The PDK used here is IHP SG13G2 with a modified .lib file: the timing, capacitance and power values were changed, while the .lef, .gds and wire RC files are unchanged. All results below are for the modified .lib, and differ from what the original PDK gives.

`config.mk`:
```
export PLATFORM = ihp-sg13g2
export DESIGN_NAME = cache_way_select
export DESIGN_NICKNAME = d
export VERILOG_FILES = /design/src/rtl/cache_pkg.sv /design/src/rtl/cache_tag_compare.sv /design/src/rtl/cache_way_select.sv
export SDC_FILE = /design/constraint.sdc
export NUM_CORES = 1
export LEC_CHECK = 0
export BUFFER_PORTS_ARGS = -buffer_cell sg13g2_buf_2
export CAP_MARGIN = 20
export CORE_ASPECT_RATIO = 0.5
export CORE_MARGIN = 20
export CORE_UTILIZATION = 30
export CTS_BUF_LIST = sg13g2_buf_8
export DETAILED_ROUTE_END_ITERATION = 16
export LIB_FILES = /design/modified/sg13g2_stdcell_typ_1p20V_25C.lib
export PLACE_DENSITY = 0.66
export SYNTH_ARGS = -nofsm -noshare
export SYNTH_HDL_FRONTEND = slang
export SYNTH_SLANG_ARGS = --single-unit
```
`constraint.sdc`:
```
create_clock -name main_clk -period 1.7 [get_ports main_clk]
set_clock_uncertainty 0.05 [all_clocks]
set_input_delay 0.085 -clock main_clk [delete_from_list [all_inputs] [get_ports main_clk]]
set_output_delay 0.085 -clock main_clk [all_outputs]
set_load 0.05 [all_outputs]
```
`src/rtl/cache_pkg.sv`:
```
// Shared types and constants for the 4-way cache lookup/replacement path.
// Set width is fixed by the cache_LRU address width.
package cache_pkg;

  localparam int SET_W     = 11;
  localparam int WAYS      = 4;
  localparam int WAY_IDX_W = 2;
  localparam int DEF_TAG_W = 13;

  typedef struct packed {
    logic                 valid;
    logic [DEF_TAG_W-1:0] tag;
  } tag_entry_t;

  typedef enum logic [2:0] {
    ST_IDLE,
    ST_LOOKUP,
    ST_MISS_REQ,
    ST_FILL_WAIT,
    ST_UPDATE
  } way_sel_state_t;

endpackage

```
`src/rtl/cache_tag_compare.sv`:
```
// Combinational 4-way tag compare: hit way (lowest index wins on duplicates)
// and lowest-numbered invalid way.
module cache_tag_compare
  import cache_pkg::*;
#(
  parameter int TAG_W = DEF_TAG_W
) (
  input  logic [WAYS*(TAG_W+1)-1:0] i_ways,
  input  logic [TAG_W-1:0]          i_tag,
  output logic                      o_hit,
  output logic [WAY_IDX_W-1:0]      o_hit_way,
  output logic                      o_any_invalid,
  output logic [WAY_IDX_W-1:0]      o_first_invalid
);

  logic [WAYS-1:0] w_match;
  logic [WAYS-1:0] w_invalid;

  for (genvar w = 0; w < WAYS; w++) begin : g_way
    assign w_invalid[w] = ~i_ways[w*(TAG_W+1) + TAG_W];
    assign w_match[w]   = i_ways[w*(TAG_W+1) + TAG_W] &&
                          (i_ways[w*(TAG_W+1) +: TAG_W] == i_tag);
  end

  // Scan from the top way down so the lowest matching index is written last.
  always_comb begin
    o_hit_way       = '0;
    o_first_invalid = '0;
    for (int w = WAYS - 1; w >= 0; w--) begin
      if (w_match[w]) o_hit_way = WAY_IDX_W'(w);
      if (w_invalid[w]) o_first_invalid = WAY_IDX_W'(w);
    end
  end

  assign o_hit         = |w_match;
  assign o_any_invalid = |w_invalid;

endmodule

```
`src/rtl/cache_way_select.sv`:
```
// Lookup/replacement controller in front of cache_LRU and the tag RAM.
// Define CACHE_WAY_SEL_INVALID_FIRST_EN to prefer invalid ways as miss victims.
module cache_way_select
  import cache_pkg::*;
#(
  parameter int TAG_W = DEF_TAG_W
) (
  input  logic                      main_clk,
  input  logic                      rst,
  input  logic                      req_valid,
  output logic                      req_ready,
  input  logic [SET_W-1:0]          req_set,
  input  logic [TAG_W-1:0]          req_tag,
  output logic [SET_W-1:0]          tag_rd_addr,
  input  logic [WAYS*(TAG_W+1)-1:0] tag_rd_data,
  output logic                      tag_wr_en,
  output logic [WAY_IDX_W-1:0]      tag_wr_way,
  output logic [TAG_W:0]            tag_wr_data,
  output logic [SET_W-1:0]          lru_addr,
  output logic [WAY_IDX_W-1:0]      lru_used_index,
  output logic                      lru_enable_write,
  input  logic [WAY_IDX_W-1:0]      lru_least_used,
  output logic                      fill_valid,
  input  logic                      fill_ready,
  output logic [SET_W-1:0]          fill_set,
  output logic [TAG_W-1:0]          fill_tag,
  output logic [WAY_IDX_W-1:0]      fill_way,
  input  logic                      fill_done,
  output logic                      resp_valid,
  output logic                      resp_hit,
  output logic [WAY_IDX_W-1:0]      resp_way
);

  way_sel_state_t         r_state, w_nextState;
  logic [SET_W-1:0]       r_set;
  logic [TAG_W-1:0]       r_tag;
  logic [WAY_IDX_W-1:0]   r_victim;
  logic                   w_hit;
  logic [WAY_IDX_W-1:0]   w_hitWay;
  logic                   w_anyInvalid;
  logic [WAY_IDX_W-1:0]   w_firstInvalid;
  logic [WAY_IDX_W-1:0]   w_victim;

  cache_tag_compare #(.TAG_W(TAG_W)) u_compare (
    .i_ways         (tag_rd_data),
    .i_tag          (r_tag),
    .o_hit          (w_hit),
    .o_hit_way      (w_hitWay),
    .o_any_invalid  (w_anyInvalid),
    .o_first_invalid(w_firstInvalid)
  );

`ifdef CACHE_WAY_SEL_INVALID_FIRST_EN
  assign w_victim = w_anyInvalid ? w_firstInvalid : lru_least_used;
`else
  logic w_unusedInvalid;
  assign w_victim        = lru_least_used;
  assign w_unusedInvalid = w_anyInvalid ^ (^w_firstInvalid);
`endif

  always_ff @(posedge main_clk) begin
    if (rst) begin
      r_state  <= ST_IDLE;
      r_set    <= '0;
      r_tag    <= '0;
      r_victim <= '0;
    end else begin
      r_state <= w_nextState;
      if (r_state == ST_IDLE && req_valid) begin
        r_set <= req_set;
        r_tag <= req_tag;
      end
      if (r_state == ST_LOOKUP && !w_hit) r_victim <= w_victim;
    end
  end

  // The accept cycle forwards req_set straight to both RAM-like neighbours so
  // their registered read data lines up with LOOKUP.
  always_comb begin
    w_nextState      = r_state;
    req_ready        = 1'b0;
    tag_rd_addr      = r_set;
    lru_addr         = r_set;
    lru_used_index   = '0;
    lru_enable_write = 1'b0;
    tag_wr_en        = 1'b0;
    tag_wr_way       = '0;
    tag_wr_data      = '0;
    fill_valid       = 1'b0;
    resp_valid       = 1'b0;
    resp_hit         = 1'b0;
    resp_way         = '0;
    case (r_state)
      ST_IDLE: begin
        req_ready = 1'b1;
        if (req_valid) begin
          tag_rd_addr = req_set;
          lru_addr    = req_set;
          w_nextState = ST_LOOKUP;
        end
      end
      ST_LOOKUP: begin
        if (w_hit) begin
          resp_valid       = 1'b1;
          resp_hit         = 1'b1;
          resp_way         = w_hitWay;
          lru_used_index   = w_hitWay;
          lru_enable_write = 1'b1;
          w_nextState      = ST_IDLE;
        end else begin
          w_nextState = ST_MISS_REQ;
        end
      end
      ST_MISS_REQ: begin
        fill_valid = 1'b1;
        if (fill_ready) w_nextState = ST_FILL_WAIT;
      end
      ST_FILL_WAIT: begin
        if (fill_done) w_nextState = ST_UPDATE;
      end
      ST_UPDATE: begin
        tag_wr_en        = 1'b1;
        tag_wr_way       = r_victim;
        tag_wr_data      = {1'b1, r_tag};
        lru_used_index   = r_victim;
        lru_enable_write = 1'b1;
        resp_valid       = 1'b1;
        resp_way         = r_victim;
        w_nextState      = ST_IDLE;
      end
      default: w_nextState = ST_IDLE;
    endcase
  end

  assign fill_set = r_set;
  assign fill_tag = r_tag;
  assign fill_way = r_victim;

endmodule

```
`ihp-sg13g2_excerpts/config.mk`:
```
# Excerpt of ihp-sg13g2/config.mk
# The design's config.mk overrides what is set with ?=.
export DONT_USE_CELLS += \
sg13g2_lgcp_1 \
sg13g2_sighold \
sg13g2_slgcp_1 \
sg13g2_dfrbp_2
export IO_PLACER_V ?= Metal2
export IO_PLACER_H ?= Metal3
export CORE_MARGIN ?= 17.5
export PLACE_DENSITY ?= 0.65
export MIN_ROUTING_LAYER    ?= Metal2
export MAX_ROUTING_LAYER    ?= Metal5
```
`ihp-sg13g2_excerpts/tech.lef`:
```
# Excerpt of ihp-sg13g2/lef/sg13g2_tech.lef
LAYER Metal1
  TYPE ROUTING ;
  DIRECTION HORIZONTAL ;
  PITCH 0.42 ;
  WIDTH 0.16 ;
END Metal1
LAYER Metal2
  TYPE ROUTING ;
  DIRECTION VERTICAL ;
  PITCH 0.48 ;
  WIDTH 0.20 ;
END Metal2
LAYER Metal3
  TYPE ROUTING ;
  DIRECTION HORIZONTAL ;
  PITCH 0.42 ;
  WIDTH 0.20 ;
END Metal3
LAYER Metal4
  TYPE ROUTING ;
  DIRECTION VERTICAL ;
  PITCH 0.48 ;
  WIDTH 0.20 ;
END Metal4
LAYER Metal5
  TYPE ROUTING ;
  DIRECTION HORIZONTAL ;
  PITCH 0.42 ;
  WIDTH 0.20 ;
END Metal5
# Excerpt of ihp-sg13g2/lef/sg13g2_stdcell.lef
SITE CoreSite
  CLASS CORE ;
  SIZE 0.48 BY 3.78 ;
END CoreSite
```
`ihp-sg13g2_excerpts/setRC.tcl`:
```
# Excerpt of ihp-sg13g2/setRC.tcl
# kohm/um and pF/um, for estimates until the routed wires are extracted.
set_layer_rc -layer Metal2 -resistance 2.53519E-03 -capacitance 1.69121E-04
set_layer_rc -layer Metal3 -resistance 1.54329E-03 -capacitance 1.82832E-04
set_layer_rc -layer Metal4 -resistance 6.31424E-04 -capacitance 1.66454E-04
set_layer_rc -layer Metal5 -resistance 6.84051E-04 -capacitance 8.57431E-05
set_wire_rc -signal -resistance 2.07259E-03 -capacitance 1.73072E-04
set_wire_rc -clock -resistance 2.48603E-03 -capacitance 1.44812E-04
```
`ihp-sg13g2_excerpts/modified/cells.lib`:
```
/* modified .lib: these are not the original PDK's values */
/* An excerpt, not the whole library; the values are the modified ones that the flow read. It holds,
   for a selection of cell families, the type with the most total area after synthesis of run 1.
   Some cells of the worst setup path after layout of run 1 are included. Some of that path's arcs
   have their delay table, with only the index points near the path's slews and loads. Where several
   tables fit an arc's edges, the slowest sets its delay; tables that set no delay on this path are
   left out. The other tables are samples, cut to their first index points. Other cells, attributes
   and tables are omitted. */
/* /design/modified/sg13g2_stdcell_typ_1p20V_25C.lib (modified) */
library (sg13g2_stdcell_typ_1p20V_25C) {
  delay_model : table_lookup;
  capacitive_load_unit (1,pf);
  leakage_power_unit : "1pW";
  time_unit : "1ns";
  voltage_unit : "1V";
  nom_voltage : 1.2;
  power_lut_template (POWER_7x7ds1) {
    variable_1 : input_transition_time;
    variable_2 : total_output_net_capacitance;
  }
  lu_table_template (TIMING_DELAY_7x7ds1) {
    variable_1 : input_net_transition;
    variable_2 : total_output_net_capacitance;
  }
  power_lut_template (passive_POWER_7x1ds1) {
    variable_1 : input_transition_time;
  }
  cell (sg13g2_a21oi_1) {
    area : 9.072;
    cell_leakage_power : 89.2921;
    pin (Y) {
      direction : "output";
      function : "!((A1*A2)+B1)";
    }
    pin (A1) {
      direction : "input";
      capacitance : 0.00367698;
    }
    pin (A2) {
      direction : "input";
      capacitance : 0.00372038;
    }
    pin (B1) {
      direction : "input";
      capacitance : 0.00351151;
    }
  }
  cell (sg13g2_a21oi_2) {
    area : 14.5152;
    pin (Y) {
      direction : "output";
      function : "!((A1*A2)+B1)";
      timing () {
        related_pin : "A1";
        timing_sense : negative_unate;
        timing_type : combinational;
        cell_rise (TIMING_DELAY_7x7ds1) {
          index_1 ("0.0186, 0.0966");
          index_2 ("0.001, 0.0468");
          values ( \
            "0.0879398, 0.367751", \
            "0.138634, 0.43444" \
          );
        }
      }
    }
    pin (A1) {
      direction : "input";
      capacitance : 0.00709191;
    }
    pin (A2) {
      direction : "input";
      capacitance : 0.00741794;
    }
    pin (B1) {
      direction : "input";
      capacitance : 0.00688093;
    }
  }
  cell (sg13g2_and2_1) {
    area : 9.072;
    cell_leakage_power : 110.088;
    pin (X) {
      direction : "output";
      function : "(A*B)";
      timing () {
        related_pin : "A";
        timing_sense : positive_unate;
        timing_type : combinational;
        cell_rise (TIMING_DELAY_7x7ds1) {
          index_1 ("0.0186, 0.0966, 0.174");
          index_2 ("0.001, 0.0234, 0.039");
          values ( \
            "0.0815459, 0.166151, 0.219906", \
            "0.121139, 0.206941, 0.260603", \
            "0.147122, 0.23394, 0.287879" \
          );
        }
      }
    }
    pin (A) {
      direction : "input";
      capacitance : 0.00292394;
    }
    pin (B) {
      direction : "input";
      capacitance : 0.00291654;
    }
  }
  cell (sg13g2_buf_1) {
    area : 7.2576;
    cell_leakage_power : 61.7775;
    pin (X) {
      direction : "output";
      function : "A";
    }
    pin (A) {
      direction : "input";
      capacitance : 0.0028066;
    }
  }
  cell (sg13g2_buf_4) {
    area : 14.5152;
    pin (X) {
      direction : "output";
      function : "A";
      timing () {
        related_pin : "A";
        timing_sense : positive_unate;
        timing_type : combinational;
        cell_rise (TIMING_DELAY_7x7ds1) {
          index_1 ("0.0186, 0.0966, 0.174");
          index_2 ("0.001, 0.0936");
          values ( \
            "0.111254, 0.229961", \
            "0.176722, 0.297286", \
            "0.223048, 0.347494" \
          );
        }
      }
    }
    pin (A) {
      direction : "input";
      capacitance : 0.00459067;
    }
  }
  cell (sg13g2_dfrbpq_1) {
    area : 48.9888;
    cell_leakage_power : 270.573;
    pin (Q) {
      direction : "output";
      function : "IQ";
    }
    pin (CLK) {
      direction : "input";
      capacitance : 0.00315744;
      internal_power () {
        rise_power (passive_POWER_7x1ds1) {
          index_1 ("0.0186, 0.0966, 0.174");
          values ( \
            "0.00927931, 0.00895482, 0.008977" \
          );
        }
      }
    }
    pin (D) {
      direction : "input";
      capacitance : 0.00161837;
    }
    pin (RESET_B) {
      direction : "input";
      capacitance : 0.00579879;
    }
    ff (IQ,IQN) {
      clear : "RESET_B'";
      clocked_on : "CLK";
      next_state : "D";
    }
  }
  cell (sg13g2_dfrbpq_2) {
    area : 50.8032;
    pin (Q) {
      direction : "output";
      function : "IQ";
      timing () {
        related_pin : "CLK";
        timing_sense : non_unate;
        timing_type : rising_edge;
        cell_rise (TIMING_DELAY_7x7ds1) {
          index_1 ("0.0186, 0.0966, 0.174");
          index_2 ("0.0468, 0.078");
          values ( \
            "0.277524, 0.328053", \
            "0.321071, 0.371561", \
            "0.350849, 0.401292" \
          );
        }
      }
    }
    pin (CLK) {
      direction : "input";
      capacitance : 0.00316813;
    }
    pin (D) {
      direction : "input";
      capacitance : 0.00162254;
    }
    pin (RESET_B) {
      direction : "input";
      capacitance : 0.00584902;
    }
    ff (IQ,IQN) {
      clear : "RESET_B'";
      clocked_on : "CLK";
      next_state : "D";
    }
  }
  cell (sg13g2_inv_2) {
    area : 7.2576;
    cell_leakage_power : 68.0162;
    pin (Y) {
      direction : "output";
      function : "!(A)";
      timing () {
        related_pin : "A";
        timing_sense : negative_unate;
        timing_type : combinational;
        cell_rise (TIMING_DELAY_7x7ds1) {
          index_1 ("0.0186, 0.0966, 0.174");
          index_2 ("0.001, 0.0468");
          values ( \
            "0.031472, 0.148372", \
            "0.0592478, 0.22302", \
            "0.0727346, 0.281785" \
          );
        }
      }
    }
    pin (A) {
      direction : "input";
      capacitance : 0.00584513;
    }
  }
  cell (sg13g2_mux2_1) {
    area : 18.144;
    cell_leakage_power : 169.974;
    pin (X) {
      direction : "output";
      function : "(!S*A0)+(S*A1)";
      timing () {
        related_pin : "A0";
        timing_sense : positive_unate;
        timing_type : combinational;
        cell_rise (TIMING_DELAY_7x7ds1) {
          index_1 ("0.0186, 0.0966, 0.174");
          index_2 ("0.001, 0.0234, 0.039");
          values ( \
            "0.087094, 0.164946, 0.213881", \
            "0.126244, 0.204463, 0.253504", \
            "0.152886, 0.232089, 0.281288" \
          );
        }
      }
    }
    pin (A0) {
      direction : "input";
      capacitance : 0.00325324;
    }
    pin (A1) {
      direction : "input";
      capacitance : 0.00337499;
    }
    pin (S) {
      direction : "input";
      capacitance : 0.00590886;
    }
  }
  cell (sg13g2_nand2_1) {
    area : 7.2576;
    cell_leakage_power : 72.3086;
    pin (Y) {
      direction : "output";
      function : "!(A*B)";
      internal_power () {
        related_pin : "B";
        rise_power (POWER_7x7ds1) {
          index_1 ("0.0186, 0.0966, 0.174");
          index_2 ("0.001, 0.0234, 0.039");
          values ( \
            "0.00232096, 0.00249651, 0.00246714", \
            "0.00213945, 0.00233454, 0.00234072", \
            "0.00227787, 0.00226116, 0.00230532" \
          );
        }
      }
    }
    pin (A) {
      direction : "input";
      capacitance : 0.00360741;
    }
    pin (B) {
      direction : "input";
      capacitance : 0.00372265;
    }
  }
  cell (sg13g2_nand4_1) {
    area : 10.8864;
    pin (Y) {
      direction : "output";
      function : "!(A*B*C*D)";
      timing () {
        related_pin : "A";
        timing_sense : negative_unate;
        timing_type : combinational;
        cell_fall (TIMING_DELAY_7x7ds1) {
          index_1 ("0.0966, 0.174");
          index_2 ("0.001, 0.0234");
          values ( \
            "0.114932, 0.371911", \
            "0.14035, 0.417788" \
          );
        }
      }
    }
    pin (A) {
      direction : "input";
      capacitance : 0.00358879;
    }
    pin (B) {
      direction : "input";
      capacitance : 0.00376292;
    }
    pin (C) {
      direction : "input";
      capacitance : 0.00378634;
    }
    pin (D) {
      direction : "input";
      capacitance : 0.00374917;
    }
  }
  cell (sg13g2_nor2_1) {
    area : 7.2576;
    pin (Y) {
      direction : "output";
      function : "!(A+B)";
      timing () {
        related_pin : "B";
        timing_sense : negative_unate;
        timing_type : combinational;
        cell_fall (TIMING_DELAY_7x7ds1) {
          index_1 ("0.0186, 0.0966, 0.174");
          index_2 ("0.001, 0.0234");
          values ( \
            "0.0302754, 0.101762", \
            "0.0596112, 0.165298", \
            "0.0752702, 0.212737" \
          );
        }
      }
    }
    pin (A) {
      direction : "input";
      capacitance : 0.00301027;
    }
    pin (B) {
      direction : "input";
      capacitance : 0.00288987;
    }
  }
  cell (sg13g2_nor2b_1) {
    area : 9.072;
    cell_leakage_power : 136.771;
    pin (Y) {
      direction : "output";
      function : "!(A+!B_N)";
    }
    pin (A) {
      direction : "input";
      capacitance : 0.00289425;
    }
    pin (B_N) {
      direction : "input";
      capacitance : 0.00224327;
    }
  }
  cell (sg13g2_o21ai_1) {
    area : 9.072;
    cell_leakage_power : 84.8488;
    pin (Y) {
      direction : "output";
      function : "!((A1+A2)*B1)";
      timing () {
        related_pin : "A1";
        timing_sense : negative_unate;
        timing_type : combinational;
        cell_rise (TIMING_DELAY_7x7ds1) {
          index_1 ("0.0186, 0.0966");
          index_2 ("0.001, 0.0234");
          values ( \
            "0.100262, 0.33544", \
            "0.143022, 0.384048" \
          );
        }
      }
    }
    pin (A1) {
      direction : "input";
      capacitance : 0.00286582;
    }
    pin (A2) {
      direction : "input";
      capacitance : 0.00283951;
    }
    pin (B1) {
      direction : "input";
      capacitance : 0.00272819;
    }
  }
  cell (sg13g2_or2_2) {
    area : 10.8864;
    pin (X) {
      direction : "output";
      function : "(A+B)";
      timing () {
        related_pin : "B";
        timing_sense : positive_unate;
        timing_type : combinational;
        cell_rise (TIMING_DELAY_7x7ds1) {
          index_1 ("0.174, 0.3294, 0.6408");
          index_2 ("0.001, 0.0468, 0.078");
          values ( \
            "0.169579, 0.26758, 0.325051", \
            "0.219315, 0.323235, 0.380375", \
            "0.290162, 0.406858, 0.463432" \
          );
        }
      }
    }
    pin (A) {
      direction : "input";
      capacitance : 0.00233329;
    }
    pin (B) {
      direction : "input";
      capacitance : 0.00216945;
    }
  }
  cell (sg13g2_or3_1) {
    area : 12.7008;
    cell_leakage_power : 118.265;
    pin (X) {
      direction : "output";
      function : "(A+B+C)";
    }
    pin (A) {
      direction : "input";
      capacitance : 0.00246452;
    }
    pin (B) {
      direction : "input";
      capacitance : 0.00240125;
    }
    pin (C) {
      direction : "input";
      capacitance : 0.00228293;
    }
  }
  cell (sg13g2_tiehi) {
    area : 7.2576;
    cell_leakage_power : 44.1302;
    pin (L_HI) {
      direction : "output";
      function : "1";
    }
  }
  cell (sg13g2_xnor2_1) {
    area : 14.5152;
    cell_leakage_power : 151.918;
    pin (Y) {
      direction : "output";
      function : "!(A^B)";
      timing () {
        related_pin : "A";
        timing_sense : positive_unate;
        timing_type : combinational;
        when : "B";
        cell_rise (TIMING_DELAY_7x7ds1) {
          index_1 ("0.0966, 0.174, 0.3294");
          index_2 ("0.001, 0.0234, 0.039");
          values ( \
            "0.142357, 0.236836, 0.296393", \
            "0.171394, 0.267395, 0.327182", \
            "0.213362, 0.312397, 0.372214" \
          );
        }
      }
      internal_power () {
        related_pin : "B";
        rise_power (POWER_7x7ds1) {
          index_1 ("0.0186, 0.0966");
          index_2 ("0.001, 0.0234, 0.039");
          values ( \
            "0.00882967, 0.00879298, 0.00859265", \
            "0.00845539, 0.00863038, 0.00858786" \
          );
        }
      }
    }
    pin (A) {
      direction : "input";
      capacitance : 0.00674615;
    }
    pin (B) {
      direction : "input";
      capacitance : 0.00610597;
    }
  }
}
```
(results with the modified .lib)
== Cells and area after synthesis of run 1, for the excerpt's cell types ==
Cells by type
  dfrbpq_1: count 29, area 1420.7 um^2
  xnor2_1: count 52, area 754.8 um^2
  nand2_1: count 33, area 239.5 um^2
  mux2_1: count 13, area 235.9 um^2
  and2_1: count 16, area 145.2 um^2
  buf_1: count 20, area 145.2 um^2
  nor2b_1: count 16, area 145.2 um^2
  nand4_1: count 12, area 130.6 um^2
  a21oi_1: count 14, area 127.0 um^2
  o21ai_1: count 4, area 36.3 um^2
  nor2_1: count 4, area 29.0 um^2
  a21oi_2: count 1, area 14.5 um^2
  buf_4: count 1, area 14.5 um^2
  inv_2: count 2, area 14.5 um^2
  or3_1: count 1, area 12.7 um^2
  tiehi: count 1, area 7.3 um^2
  types not in the excerpt (14): count 22, area 293.9 um^2
  all cells: count 241, area 3766.7 um^2

== Cell delays on the worst setup path of the routed design of run 1 ==
Loads are pin plus wire capacitance. Wire resistance can move a delay away from a plain table lookup.
Launch
  path kind: register -> output
  launch clock arrival: 0.3016 ns
Arcs
  dfrbpq_2: arc CLK -> Q, transitions rise -> rise, wire delay to the input 0.0000 ns, slew at the input 0.0417 ns, load capacitance 0.0560 pF, cell delay 0.3043 ns
  xnor2_1: arc A -> Y, transitions rise -> rise, wire delay to the input 0.0022 ns, slew at the input 0.1398 ns, load capacitance 0.0059 pF, cell delay 0.1795 ns
  nand4_1: arc A -> Y, transitions rise -> fall, wire delay to the input 0.0001 ns, slew at the input 0.1189 ns, load capacitance 0.0102 pF, cell delay 0.2297 ns
  nor4_2: arc C -> Y, transitions fall -> rise, wire delay to the input 0.0001 ns, slew at the input 0.2090 ns, load capacitance 0.0121 pF, cell delay 0.2856 ns
  buf_1: arc A -> X, transitions rise -> rise, wire delay to the input 0.0001 ns, slew at the input 0.2517 ns, load capacitance 0.0043 pF, cell delay 0.2016 ns
  nor2_1: arc B -> Y, transitions rise -> fall, wire delay to the input 0.0000 ns, slew at the input 0.0564 ns, load capacitance 0.0084 pF, cell delay 0.0734 ns
  a21oi_2: arc A1 -> Y, transitions fall -> rise, wire delay to the input 0.0000 ns, slew at the input 0.0927 ns, load capacitance 0.0097 pF, cell delay 0.1920 ns
  or2_2: arc B -> X, transitions rise -> rise, wire delay to the input 0.0001 ns, slew at the input 0.2205 ns, load capacitance 0.0107 pF, cell delay 0.2055 ns
  buf_4: arc A -> X, transitions rise -> rise, wire delay to the input 0.0000 ns, slew at the input 0.0561 ns, load capacitance 0.0531 pF, cell delay 0.2096 ns
At the end point
  arrival time: 2.1863 ns
  data required time: 1.5650 ns
  setup slack: -0.6213 ns

(results with the modified .lib)
==> results.json, run 1 <==
{
  "status": "finished with violations",
  "violations": "setup timing",
  "grt_overflow": 0,
  "syn_area_mm2": 0.00377,
  "nWellTaps": 0,
  "dr.pass1.iters": 4,
  "yosys-top-cells-area": "dfrbpq_1 38%, xnor2_1 20%, nand2_1 6.4%, mux2_1 6.3%, and2_1 3.9%",
  "num_antenna_cells": 0,
  "portBuffers": 160,
  "ys_ff_latch": 29,
  "htreeDepth": 3,
  "cp_slowest_stage_delay_ns": 0.30,
  "rr_startpoint": "fill_tag[6]",
  "layout-drive-gt1-share": 0.521,
  "yosysMostFrequentCell": "xnor2_1",
  "holdWs_ns": 0.0141,
  "r2r_cells": 8,
  "clk_pin_slew_ns": 0.04,
  "period_minus_slack_ns": 2.32,
  "arrival_ns": 2.19,
  "synth_top_cell_by_area": "dfrbpq_1",
  "p_leak_nw": 286,
  "grt_pass1_vias": 2415,
  "period_share": 1.37,
  "grt_max_degree": 9,
  "crit_slowest_cell": "dfrbpq_2",
  "crit_type": "reg -> out",
  "rows": 20,
  "cts_tree": "done",
  "die_x_um": 198,
  "grt_pass1_wl_um": 18200,
  "final_area_mm2": 0.00665,
  "wl_um": 12900,
  "final_antenna_net_count": 0,
  "path_cells": "xnor2_1, nand4_1, nor4_2, buf_1, nor2_1, a21oi_2, or2_2, buf_4",
  "setup_tns_ns": -5.28,
  "endpoint": "lru_enable_write",
  "hold_class": "in -> reg",
  "start_kind": "flop",
  "fin_ws_ns": -0.621,
  "clock_latency_ns": 0.30,
  "cp_top_family": "simple AND/OR/NAND/NOR gates",
  "drc": 0,
  "cap_violations": 0,
  "cp.required_ns": 1.56,
  "crit_start": "fill_tag[12]",
  "via_per_inst": 4.78,
  "cp_num_buf_inv": 2,
  "hold_depth": 2,
  "yosysWarnings": 1,
  "finalSetupViolCount": 33,
  "initial_utilization": 0.316,
  "synth_flop_cell": "dfrbpq_1",
  "cts_buffer_depth": 2,
  "antenna_found_initial": 0,
  "yosysSeqAreaShare": 0.377,
  "hold_viol_final": 0,
  "power_density_mw_per_mm2": 427,
  "dp_hpwl_um": 10800,
  "synth_cell_type_count": 30,
  "worst_slew_pin_slew_ns": 0.316,
  "worstHoldStart": "rst",
  "synth_top_area_frac": 0.377,
  "reg2reg_setup_slack_ns": -0.26,
  "syn2layout_area_growth_pct": 76.5,
  "crit_path_max_fanout": 6,
  "ys_top_cells_by_count": "52 x xnor2_1, 33 x nand2_1, 29 x dfrbpq_1",
  "grt_usage": 0.0703,
  "initialDrtViolationCount": 101,
  "place_area_mm2": 0.00562,
  "nNetsFinal": 550,
  "cp.depth": 8,
  "end_kind": "primary output",
  "synth.avg_cell_area_um2": 15.6,
  "fmax_mhz": 431,
  "slew_headroom": 0.874,
  "ir_worst_vdd_mv": 7.93,
  "routedWlPerCell_um": 27.6,
  "cts_buffers": 9,
  "fp.coreArea_mm2": 0.0119,
  "clkSinkCount": 29,
  "die-area_mm2": 0.0237,
  "vias": 2236,
  "drv_fanout": 0,
  "cts_root_buf": "buf_8",
  "die_h_um": 119,
  "gp_congestion": 0.571,
  "syn_inst": 241,
  "drv_slew": 0,
  "ios": 161,
  "reg2reg_to": "r_state[1]",
  "rsz0062_at_grt": "yes",
  "total_power_mw": 2.84
}
report_power, final:
group	switching, mW	internal, mW	total, mW
Combinational	0.519	0.596	1.12
Sequential	0.0556	0.849	0.904
Clock	0.237	0.584	0.820
layer usage:
layer,global-route usage,part of all wire,vias up,wire length [µm]
Metal4,0,0.0084,2,108
Metal5,0,0.00062,-,8
Metal2,0.180,0.58,982,7460
Metal3,0.110,0.41,28,5350
Metal1,-,-,1224,-
cells in the final DEF, fill, tap and decap left out, types with 8 or more instances in the layout:
| master | synthesis | layout |
|---|---|---|
| a21oi_1 | 14 | 11 |
| and2_1 | 16 | 13 |
| buf_1 | 20 | 31 |
| buf_2 | 1 | 124 |
| buf_4 | 1 | 8 |
| buf_8 | 1 | 50 |
| dfrbpq_1 | 29 | 13 |
| dfrbpq_2 | 0 | 16 |
| inv_1 | 2 | 9 |
| mux2_2 | 0 | 11 |
| nand2_1 | 33 | 19 |
| nand2_2 | 0 | 14 |
| nand4_1 | 12 | 12 |
| nor2b_1 | 16 | 16 |
| tiehi | 1 | 29 |
| xnor2_1 | 52 | 52 |
worst min path at each step:
stage,endpoint,slack [ns]
6_report,fill_set[6],0.01
5_1_grt,fill_set[6],0.02
4_1_cts,fill_set[6],0.01
3_5_place_dp,r_state[2],0.31
3_3_place_gp,r_state[2],0.32
2_1_floorplan,r_state[2],0.18
cell families after synthesis:
| family | after synthesis | synth area share |
|---|---|---|
| AOI/OAI and AO/OA | 21 | 0.0544 |
| xor gates and xnor gates | 52 | 0.200 |
| buffers and inverters | 27 | 0.0578 |
| DFF | 29 | 0.377 |
| muxes | 13 | 0.0626 |
| other | 1 | 0.00193 |
| and+or+nand+nor | 98 | 0.246 |
stage by stage:
stage	cells	setup WS [ns]	util
floorplan	269	-0.703	-
global placement	439	-0.293	0.470
detailed placement	439	-0.301	0.470
CTS	462	-0.576	0.529
global route	468	-0.795	0.557
finish	468	-0.621	0.557
sequential cells by signal (all words and copies together), names as in the netlist:
signal and cells:
fill_tag 13, fill_set 11, r_state 3, fill_way 2
final cells by class:
cell class,instances,area [µm²]
fill,660,5290
sequential,29,1450
clock buffer,9,212
inverter,4,25.4
multi-input combinational,184,2220
clock inverter,7,38.1
tie,29,210
timing repair buffer,206,2490
timing repair:
action / 4_1_cts / 5_1_grt
hold endpoints to repair: 1 / 0
pin swaps: 11 / 2
setup buffers: 6 / 6
hold buffers: 1 / 0
resized for setup: 57 / 41
setup endpoints to repair: 44 / 49
Note: power is estimated with default switching activity, not from simulation.
==> run 2, diff against run 1 <==
--- a/constraint.sdc
+++ b/constraint.sdc
@@ -4,2 +4,2 @@
 set_output_delay 0.085 -clock main_clk [all_outputs]
-set_load 0.05 [all_outputs]
+set_load 0.1 [all_outputs]
(results with the modified .lib)
==> results.json, run 2 (synthesis gave the netlist of run 1 again) <==
{
  "violations": "setup timing",
  "grt_usage": 0.0719,
  "p_leak_nw": 280,
  "fp.coreArea_mm2": 0.0119,
  "finalSetupViolCount": 18,
  "nNetsFinal": 548,
  "via_per_inst": 4.73,
  "period_share": 1.36,
  "arrival_ns": 2.18,
  "cap_violations": 0,
  "worst_slew_pin_slew_ns": 0.356,
  "dr.pass1.iters": 4,
  "holdWs_ns": 0.0210,
  "gp_congestion": 0.567,
  "clkSinkCount": 29,
  "routedWlPerCell_um": 27.8,
  "die_x_um": 198,
  "place_area_mm2": 0.00567,
  "routed-wl-metal4_um": 74,
  "vias": 2206,
  "htreeDepth": 3,
  "antenna_found_initial": 0,
  "die_h_um": 119,
  "fillCellCount": 655,
  "cp.depth": 7,
  "metal2_length_um": 7730,
  "drc": 0,
  "regArea_mm2": 0.00145,
  "slew_headroom": 0.858,
  "crit_path_max_fanout": 5,
  "power_density_mw_per_mm2": 468,
  "crit_start": "fill_tag[9]",
  "cts_tree": "done",
  "wl_um": 12900,
  "num_antenna_cells": 0,
  "portBuffers": 160,
  "worstHoldStart": "fill_done",
  "grt_max_degree": 9,
  "final_area_mm2": 0.00682,
  "dp_hpwl_um": 10700,
  "rr_startpoint": "fill_tag[1]",
  "initial_utilization": 0.316,
  "status": "finished with violations",
  "cp_num_buf_inv": 1,
  "setup_tns_ns": -4.78,
  "hold_class": "in -> reg",
  "clock_latency_ns": 0.31,
  "clk_pin_slew_ns": 0.05,
  "die-area_mm2": 0.0237,
  "nWellTaps": 0,
  "hold_viol_final": 0,
  "multiInputGateArea_mm2": 0.00223,
  "drv_slew": 0,
  "rows": 20,
  "grt_overflow": 0,
  "rsz0062_at_grt": "yes",
  "cp_slowest_stage_delay_ns": 0.31,
  "initialDrtViolationCount": 85,
  "cts_buffers": 9,
  "path_cells": "xnor2_1, nand4_1, nor4_2, nor2_1, a21oi_2, or2_2, buf_8",
  "fmax_mhz": 432,
  "start_kind": "flop",
  "cts_buffer_depth": 2,
  "period_minus_slack_ns": 2.32,
  "wl_metal3_um": 5140,
  "ir_worst_vdd_mv": 14.7,
  "syn2layout_area_growth_pct": 81.0,
  "drv_fanout": 0,
  "hold_depth": 3,
  "crit_type": "reg -> out",
  "end_kind": "primary output",
  "largest_reg_flops": 13,
  "grt_pass1_wl_um": 18600,
  "layout-drive-gt1-share": 0.530,
  "final_antenna_net_count": 0,
  "ios": 161,
  "cts.hold.buffers_added": 0,
  "cp.required_ns": 1.56,
  "crit_slowest_cell": "nor4_2",
  "cp_top_family": "simple AND/OR/NAND/NOR gates",
  "r2r_cells": 7,
  "final_cell_mix": "121 x buf_2, 52 x xnor2_1, 44 x buf_8, 34 x buf_1, 29 x tiehi",
  "total_power_mw": 3.19,
  "grt_pass1_vias": 2515,
  "final_common_cell": "buf_2",
  "top_layer": "Metal4",
  "cts_root_buf": "buf_8",
  "fin_ws_ns": -0.617
}
[run 2: cell type report]
| type | instances | area share |
|---|---|---|
| repair buffers | 204 | 0.389 |
| multi-input cells | 184 | 0.327 |
| flip-flops and latches | 29 | 0.213 |
| clock buffers | 9 | 0.0311 |
| tie cells | 29 | 0.0309 |
| clock inverters | 7 | 0.00559 |
| inverters | 4 | 0.00373 |
[run 2: final timing paths]
check             slack [ns]     endpoint
setup / recovery       -0.62   resp_valid
hold / removal          0.02   r_state[2]
setup reg to reg       -0.22   r_state[1]
hold reg to reg         0.45  fill_way[0]
[run 2: worst reg2reg max path, stage by stage, from the launching register on]
cell	delay (ns)
dfrbpq_2	0.29
xnor2_1	0.17
nand4_1	0.24
nor4_2	0.28
nor2_2	0.16
buf_1	0.17
and2_2	0.16
a21o_1	0.25
[run 2: power breakdown]
part | internal (mW) | switching [mW]
Combinational | 0.681 | 0.783
Sequential | 0.848 | 0.0567
Clock | 0.584 | 0.240
[run 2: timing repair]
item | 4_1_cts | 5_1_grt
setup endpoints to repair | 47 | 48
resized for setup | 71 | 25
endpoints found under the hold margin | 0 | 0
setup buffers | 10 | 2
pin swaps | 12 | 2
[run 2: per-stage QoR]
step	utilization	cells	setup WS (ns)
after global placement	0.475	441	-0.415
after CTS	0.547	467	-0.587
after floorplan	-	269	-1.38
after global routing	0.571	466	-0.807
final	0.571	466	-0.617
after detailed placement	0.475	441	-0.422
[run 2: per-layer routing]
layer | global-route usage | vias to the layer above
Metal1 | - | 1221
Metal2 | 0.191 | 973
Metal3 | 0.107 | 12
Metal4 | 0 | 0
Metal5 | 0 | -
